### config.mk
export PLATFORM = ihp-sg13g2
export DESIGN_NAME = traffic_sensor_conditioner
export DESIGN_NICKNAME = d
export VERILOG_FILES = /design/src/rtl/traffic_sensor_conditioner_pkg.sv /design/src/rtl/traffic_sensor_conditioner_sensor_channel.sv /design/src/rtl/traffic_sensor_conditioner.sv
export SDC_FILE = /design/constraint.sdc
export NUM_CORES = 1
export LEC_CHECK = 0
export BUFFER_PORTS_ARGS = -buffer_cell sg13g2_buf_2
export CAP_MARGIN = 25
export CORE_UTILIZATION = 29
export CTS_CLUSTER_DIAMETER = 60
export CTS_CLUSTER_SIZE = 6
export DETAILED_ROUTE_END_ITERATION = 7
export HOLD_SLACK_MARGIN = 0.1
export PLACE_DENSITY = 0.55
export SKIP_CTS_REPAIR_TIMING = 1
export SYNTH_ARGS = -nofsm -noshare
export SYNTH_HDL_FRONTEND = slang
export SYNTH_SLANG_ARGS = --single-unit
### constraint.sdc
create_clock -name clock -period 1.35 [get_ports clock]
set_clock_uncertainty 0.1 [all_clocks]
set_input_delay 0.135 -clock clock [delete_from_list [all_inputs] [get_ports clock]]
set_output_delay 0.135 -clock clock [all_outputs]
set_load 0.02 [all_outputs]
### src/rtl/traffic_sensor_conditioner_pkg.sv
// Shared definitions for the traffic sensor conditioner: channel FSM encoding,
// default parameter values and the counter-width helper.
package traffic_sensor_conditioner_pkg;

  typedef enum logic [1:0] {
    IDLE    = 2'd0,
    PENDING = 2'd1,
    SERVING = 2'd2
  } chan_state_e;

  localparam int DEF_SYNC_STAGES     = 2;
  localparam int DEF_DEBOUNCE_CYCLES = 4;
  localparam int DEF_HOLD_CYCLES     = 2;
  localparam int DEF_STUCK_CYCLES    = 64;

  // One width shared by every counter in a channel, wide enough for the largest limit.
  function automatic int cnt_width(input int a, input int b, input int c);
    int m;
    m = a;
    if (b > m) m = b;
    if (c > m) m = c;
    return $clog2(m) + 1;
  endfunction

endpackage

### src/rtl/traffic_sensor_conditioner_sensor_channel.sv
// One detector channel: synchroniser, debounce, demand FSM and, with STUCK_DET_EN
// defined, a stuck-sensor detector that forces demand high while it is flagged.
module traffic_sensor_conditioner_sensor_channel
  import traffic_sensor_conditioner_pkg::*;
#(
  parameter int SYNC_STAGES     = DEF_SYNC_STAGES,
  parameter int DEBOUNCE_CYCLES = DEF_DEBOUNCE_CYCLES,
  parameter int HOLD_CYCLES     = DEF_HOLD_CYCLES,
  parameter int STUCK_CYCLES    = DEF_STUCK_CYCLES
) (
  input  logic clock,
  input  logic reset_n,
  input  logic raw,
  input  logic lite,
  output logic car,
  output logic fault
);

  localparam int CW = cnt_width(DEBOUNCE_CYCLES, HOLD_CYCLES, STUCK_CYCLES);
  localparam logic [CW-1:0] DEB_LAST  = CW'(DEBOUNCE_CYCLES - 1);
  localparam logic [CW-1:0] HOLD_LAST = CW'(HOLD_CYCLES - 1);

  logic [SYNC_STAGES-1:0] sync_q;
  logic                   synced;
  logic                   stable;
  logic [CW-1:0]          deb_cnt;
  logic                   flip;
  logic                   rise;

  chan_state_e            state_q, state_d;
  logic [CW-1:0]          hold_q, hold_d;
  logic                   fsm_car_q, fsm_car_d;

  assign synced = sync_q[SYNC_STAGES-1];

  always_ff @(posedge clock) begin
    if (!reset_n) sync_q <= '0;
    else          sync_q <= {sync_q[SYNC_STAGES-2:0], raw};
  end

  // Stable flips only after DEBOUNCE_CYCLES consecutive disagreeing samples.
  assign flip = (synced != stable) && (deb_cnt == DEB_LAST);
  assign rise = flip && synced;

  always_ff @(posedge clock) begin
    if (!reset_n) begin
      stable  <= 1'b0;
      deb_cnt <= '0;
    end else if (synced == stable) begin
      deb_cnt <= '0;
    end else if (flip) begin
      stable  <= synced;
      deb_cnt <= '0;
    end else begin
      deb_cnt <= deb_cnt + CW'(1);
    end
  end

  always_ff @(posedge clock) begin
    if (!reset_n) begin
      state_q   <= IDLE;
      hold_q    <= '0;
      fsm_car_q <= 1'b0;
    end else begin
      state_q   <= state_d;
      hold_q    <= hold_d;
      fsm_car_q <= fsm_car_d;
    end
  end

  // A debounced re-rise coinciding with release keeps the demand pending.
  always_comb begin
    state_d = state_q;
    hold_d  = hold_q;
    case (state_q)
      IDLE: begin
        if (stable) state_d = PENDING;
      end
      PENDING: begin
        if (lite) begin
          state_d = SERVING;
          hold_d  = '0;
        end
      end
      SERVING: begin
        if (!lite) begin
          state_d = (stable || rise) ? PENDING : IDLE;
          hold_d  = '0;
        end else if (stable) begin
          hold_d  = '0;
        end else if (hold_q == HOLD_LAST) begin
          state_d = rise ? PENDING : IDLE;
          hold_d  = '0;
        end else begin
          hold_d  = hold_q + CW'(1);
        end
      end
      default: begin
        state_d = IDLE;
        hold_d  = '0;
      end
    endcase
  end

  always_comb begin
    fsm_car_d = (state_d != IDLE);
  end

`ifdef STUCK_DET_EN
  localparam logic [CW-1:0] STUCK_LAST = CW'(STUCK_CYCLES - 1);
  localparam logic [CW-1:0] STUCK_FULL = CW'(STUCK_CYCLES);

  logic [CW-1:0] run_cnt;
  logic          fault_q;

  always_ff @(posedge clock) begin
    if (!reset_n || !stable) begin
      run_cnt <= '0;
      fault_q <= 1'b0;
    end else begin
      if (run_cnt != STUCK_FULL) run_cnt <= run_cnt + CW'(1);
      if (run_cnt == STUCK_LAST) fault_q <= 1'b1;
    end
  end

  // Fail-safe: a stuck sensor keeps requesting so the intersection keeps cycling.
  assign fault = fault_q;
  assign car   = fsm_car_q | fault_q;
`else
  assign fault = 1'b0;
  assign car   = fsm_car_q;
`endif

endmodule

### src/rtl/traffic_sensor_conditioner.sv
// Conditions the EW/NS loop detectors into clean demand requests for TrafficLite.
// Optional stuck-sensor detection is enabled by defining STUCK_DET_EN.
module traffic_sensor_conditioner
  import traffic_sensor_conditioner_pkg::*;
#(
  parameter int SYNC_STAGES     = DEF_SYNC_STAGES,
  parameter int DEBOUNCE_CYCLES = DEF_DEBOUNCE_CYCLES,
  parameter int HOLD_CYCLES     = DEF_HOLD_CYCLES,
  parameter int STUCK_CYCLES    = DEF_STUCK_CYCLES
) (
  input  logic clock,
  input  logic reset_n,
  input  logic EWRaw,
  input  logic NSRaw,
  input  logic EWLite,
  input  logic NSLite,
  output logic EWCar,
  output logic NSCar,
  output logic EWFault,
  output logic NSFault
);

  traffic_sensor_conditioner_sensor_channel #(
    .SYNC_STAGES    (SYNC_STAGES),
    .DEBOUNCE_CYCLES(DEBOUNCE_CYCLES),
    .HOLD_CYCLES    (HOLD_CYCLES),
    .STUCK_CYCLES   (STUCK_CYCLES)
  ) u_ew (
    .clock  (clock),
    .reset_n(reset_n),
    .raw    (EWRaw),
    .lite   (EWLite),
    .car    (EWCar),
    .fault  (EWFault)
  );

  traffic_sensor_conditioner_sensor_channel #(
    .SYNC_STAGES    (SYNC_STAGES),
    .DEBOUNCE_CYCLES(DEBOUNCE_CYCLES),
    .HOLD_CYCLES    (HOLD_CYCLES),
    .STUCK_CYCLES   (STUCK_CYCLES)
  ) u_ns (
    .clock  (clock),
    .reset_n(reset_n),
    .raw    (NSRaw),
    .lite   (NSLite),
    .car    (NSCar),
    .fault  (NSFault)
  );

endmodule

==> run_results.csv <==
group,metric,value,unit
critical_path,cp.arrival,1.12,ns
synth,ys_seq_area_share,53.4,%
detailed_routing,top_layer_used,"Metal4",
timing,worst-slew-pin-transition,0.290,ns
die,ios,10,
flow_run,drv_cap,0,
detailed_routing,wl_metal2,2640,um
layout,syn_to_final_growth,13.9,%
critical_path,crit_required,1.35,ns
clocking,clock-root-buffer,"buf_4",
clocking,worstSkewPairLatency,0.23,ns
synth,yosysUniqueCellTypes,34,
placed_design,dp_cells,259,
critical_path,max_stage_delay,0.34,ns
die,initial_core_util,29.9,%
detailed_routing,drt_iter0_markers,69,
die,tap_cells,0,
layout,fin_cells,271,
detailed_routing,wl_metal3,2250,um
global_routing,grt_use_total,3.39,%
power_and_ir_drop,power_frac_comb,2.3,%
power_and_ir_drop,switchingPower,0.295,mW
synth,syn_area,3670,um^2
detailed_routing,wl_per_cell,18.2,um
die,coreArea,12300,um^2
critical_path,critPathCaptureType,"register",
global_routing,grt_pass1_vias,1494,
clocking,clkSlewWorstSetupHoldPaths,0.04,ns
clocking,cts_tree,"built",
outcome,outcome,"finished, final reports clean",
timing,finalHoldViolCount,0,
timing,max_slew_margin,88.4,%
power_and_ir_drop,p_seq_share,74.5,%
worst_hold_path,hp-class,"in -> reg",
die,fp.dieH,147,um
placed_design,dp_hpwl,3590,um
synth,avgSynthCellArea,17.1,um^2
synth,yosys_warnings,1,
critical_path,crit_path_start_kind,"input pin",
layout,diodes,0,
detailed_routing,vias,1476,
critical_path,cpLargestDelayFamily,"buffers and inverters",
timing,fmax,0.898,GHz
detailed_routing,drt_wl_total,4930,um
power_and_ir_drop,power_density,518,nW/um^2
clocking,h-tree-depth,3,
global_routing,antenna_found_initial,0,
detailed_routing,ant_nets,0,
critical_path,critPathBufInv,2,
power_and_ir_drop,pwr-share-clk,23.3,%
global_routing,grt_pass1_wl,8260,um
timing,timing.final.crit_share,82.5,%
layout,nets,279,
clocking,cts_max_path_buffers,2,
placed_design,portBuffers,7,
layout,postLayoutCoreUtil,34.1,%
detailed_routing,drc,0,
timing,setup_viol_count_final,0,
timing,drv_fanout,0,
global_routing,grt_start_max_net_pins,9,
critical_path,critical_path_class,"in -> reg",
critical_path,crit_path_max_fanout,6,
detailed_routing,firstDrtPassIters,4,
power_and_ir_drop,power_leakage,516,nW
synth,synth_flop_cell,"dfrbpq_1",
detailed_routing,wl_metal4,41,um
die,num_rows,29,
detailed_routing,vias_per_cell,5.45,
synth,synth_seq_cells,40,
clocking,cts_buffers,9,
placed_design,place_congestion,0.451,
timing,finalMaxSlewViolations,0,
clocking,cts_sinks,40,
critical_path,path_cells,"dlygate4sd3_1 -> buf_2 -> a21o_1 -> nand4_1 -> xor2_1 -> nor2_1",
timing,rsz0062_at_grt,"no",
critical_path,cp_slowest_cell,"dlygate4sd3_1",
die,die-area,21700,um^2
global_routing,grt-ovfl-total,0,
timing,finalCriticalPeriod,1.11,ns
power_and_ir_drop,ir_worst_vdd,4.15,mV
power_and_ir_drop,power.internal,1.87,mW
synth,synthCells,214,
die,die_x,147,um
timing,fin_setup_tns,0,ns
layout,drive_above_1_share,7.38,%
power_and_ir_drop,swShare,13.6,%
[final timing paths]
check / from / to / slack (ns) / cells after the start
max: NSLite / u_ns.hold_q[3] / 0.24 / 6
min: reset_n / u_ns.stable / 0.11 / 3
max reg2reg: u_ns.deb_cnt[2] / u_ns.car / 0.24 / 4
min reg2reg: u_ew.sync_q[0] / u_ew.sync_q[1] / 0.16 / 1
[worst reg2reg max path: cells and delay by family, from the launching register on]
kind,cells,stage delay [ns]
compound gates,1,0.17
flops,1,0.21
simple gates,3,0.51
[layout make-up]
| cell class | count | area (um^2) |
|---|---|---|
| multi-input combinational | 153 | 1570 |
| sequential | 40 | 1960 |
| fill | 807 | 8080 |
| timing repair buffer | 14 | 142 |
| inverter | 13 | 70.8 |
| tie | 42 | 305 |
| clock buffer | 9 | 131 |
[cells in the mapped netlist, types with 5 or more instances]
library cell   n  area [um^2]
nand2_1       12         87.1
inv_1         13         70.8
xor2_1        14          203
nand3_1       11         99.8
nor4_1         5         54.4
nand4_1        9         98.0
nor2_1        31          225
dfrbpq_1      40         1960
nor3_1         5         45.4
and2_1        11         99.8
a21oi_1       11         99.8
xnor2_1       12          174
nand2b_1       5         45.4
[power groups by stage]
stage	Clock (mW)	Combinational [mW]	Sequential (mW)
4_1_cts	0.532	0.0430	1.61
3_3_place_gp	0	0.0429	1.63
3_5_place_dp	0	0.0429	1.63
5_1_grt	0.586	0.0560	1.61
2_1_floorplan	0	0.0325	1.63
6_report	0.503	0.0488	1.61
[kinds of logic after synthesis]
| logic type | Yosys count | synth area share [%] |
|---|---|---|
| DFF | 40 | 53.4 |
| and+or+nand+nor | 107 | 26.7 |
| xor gates and xnor gates | 26 | 10.3 |
| other | 2 | 0.396 |
| muxes | 1 | 0.495 |
| AOI/OAI and AO/OA | 19 | 5.29 |
| buffers and inverters | 19 | 3.41 |
[layer usage]
metal / up-vias / global-route usage, %
Metal1: 821 / -
Metal2: 643 / 8.30
Metal3: 12 / 5.55
Metal4: 0 / 0
Metal5: - / 0
[flip-flops by register name (all words and copies together), names as in the netlist, 2 cells and up]
signal and count:
u_ew.state_q 2, u_ew.sync_q 2, u_ew.hold_q 7, u_ns.hold_q 7
u_ew.deb_cnt 7, u_ns.state_q 2, u_ns.deb_cnt 7, u_ns.sync_q 2
[metrics by stage]
stage	instance area [um^2]	total power [mW]	setup slack [ns]	hold WS, ns
after floorplan	3960	1.66	0.336	0.126
after global placement	4000	1.67	0.279	0.153
after detailed placement	4000	1.67	0.254	0.154
after CTS	4130	2.18	0.242	-0.0497
after global routing	4170	2.25	0.174	0.118
final	4170	2.16	0.236	0.112
[layout by cell type (no fill, tap or decap), types with 5 or more instances in the layout]
master,synthesis,final
nor3_1,5,5
nor2_1,31,31
dfrbpq_1,40,40
and2_1,11,11
buf_4,1,9
nand2b_1,5,5
xnor2_1,12,12
inv_1,13,13
nand2_1,12,12
nor4_1,5,5
nand4_1,9,9
tiehi,1,40
a21oi_1,11,11
xor2_1,14,14
nand3_1,11,11
buf_2,2,7
No activity file was read; power rests on OpenSTA's default activity.
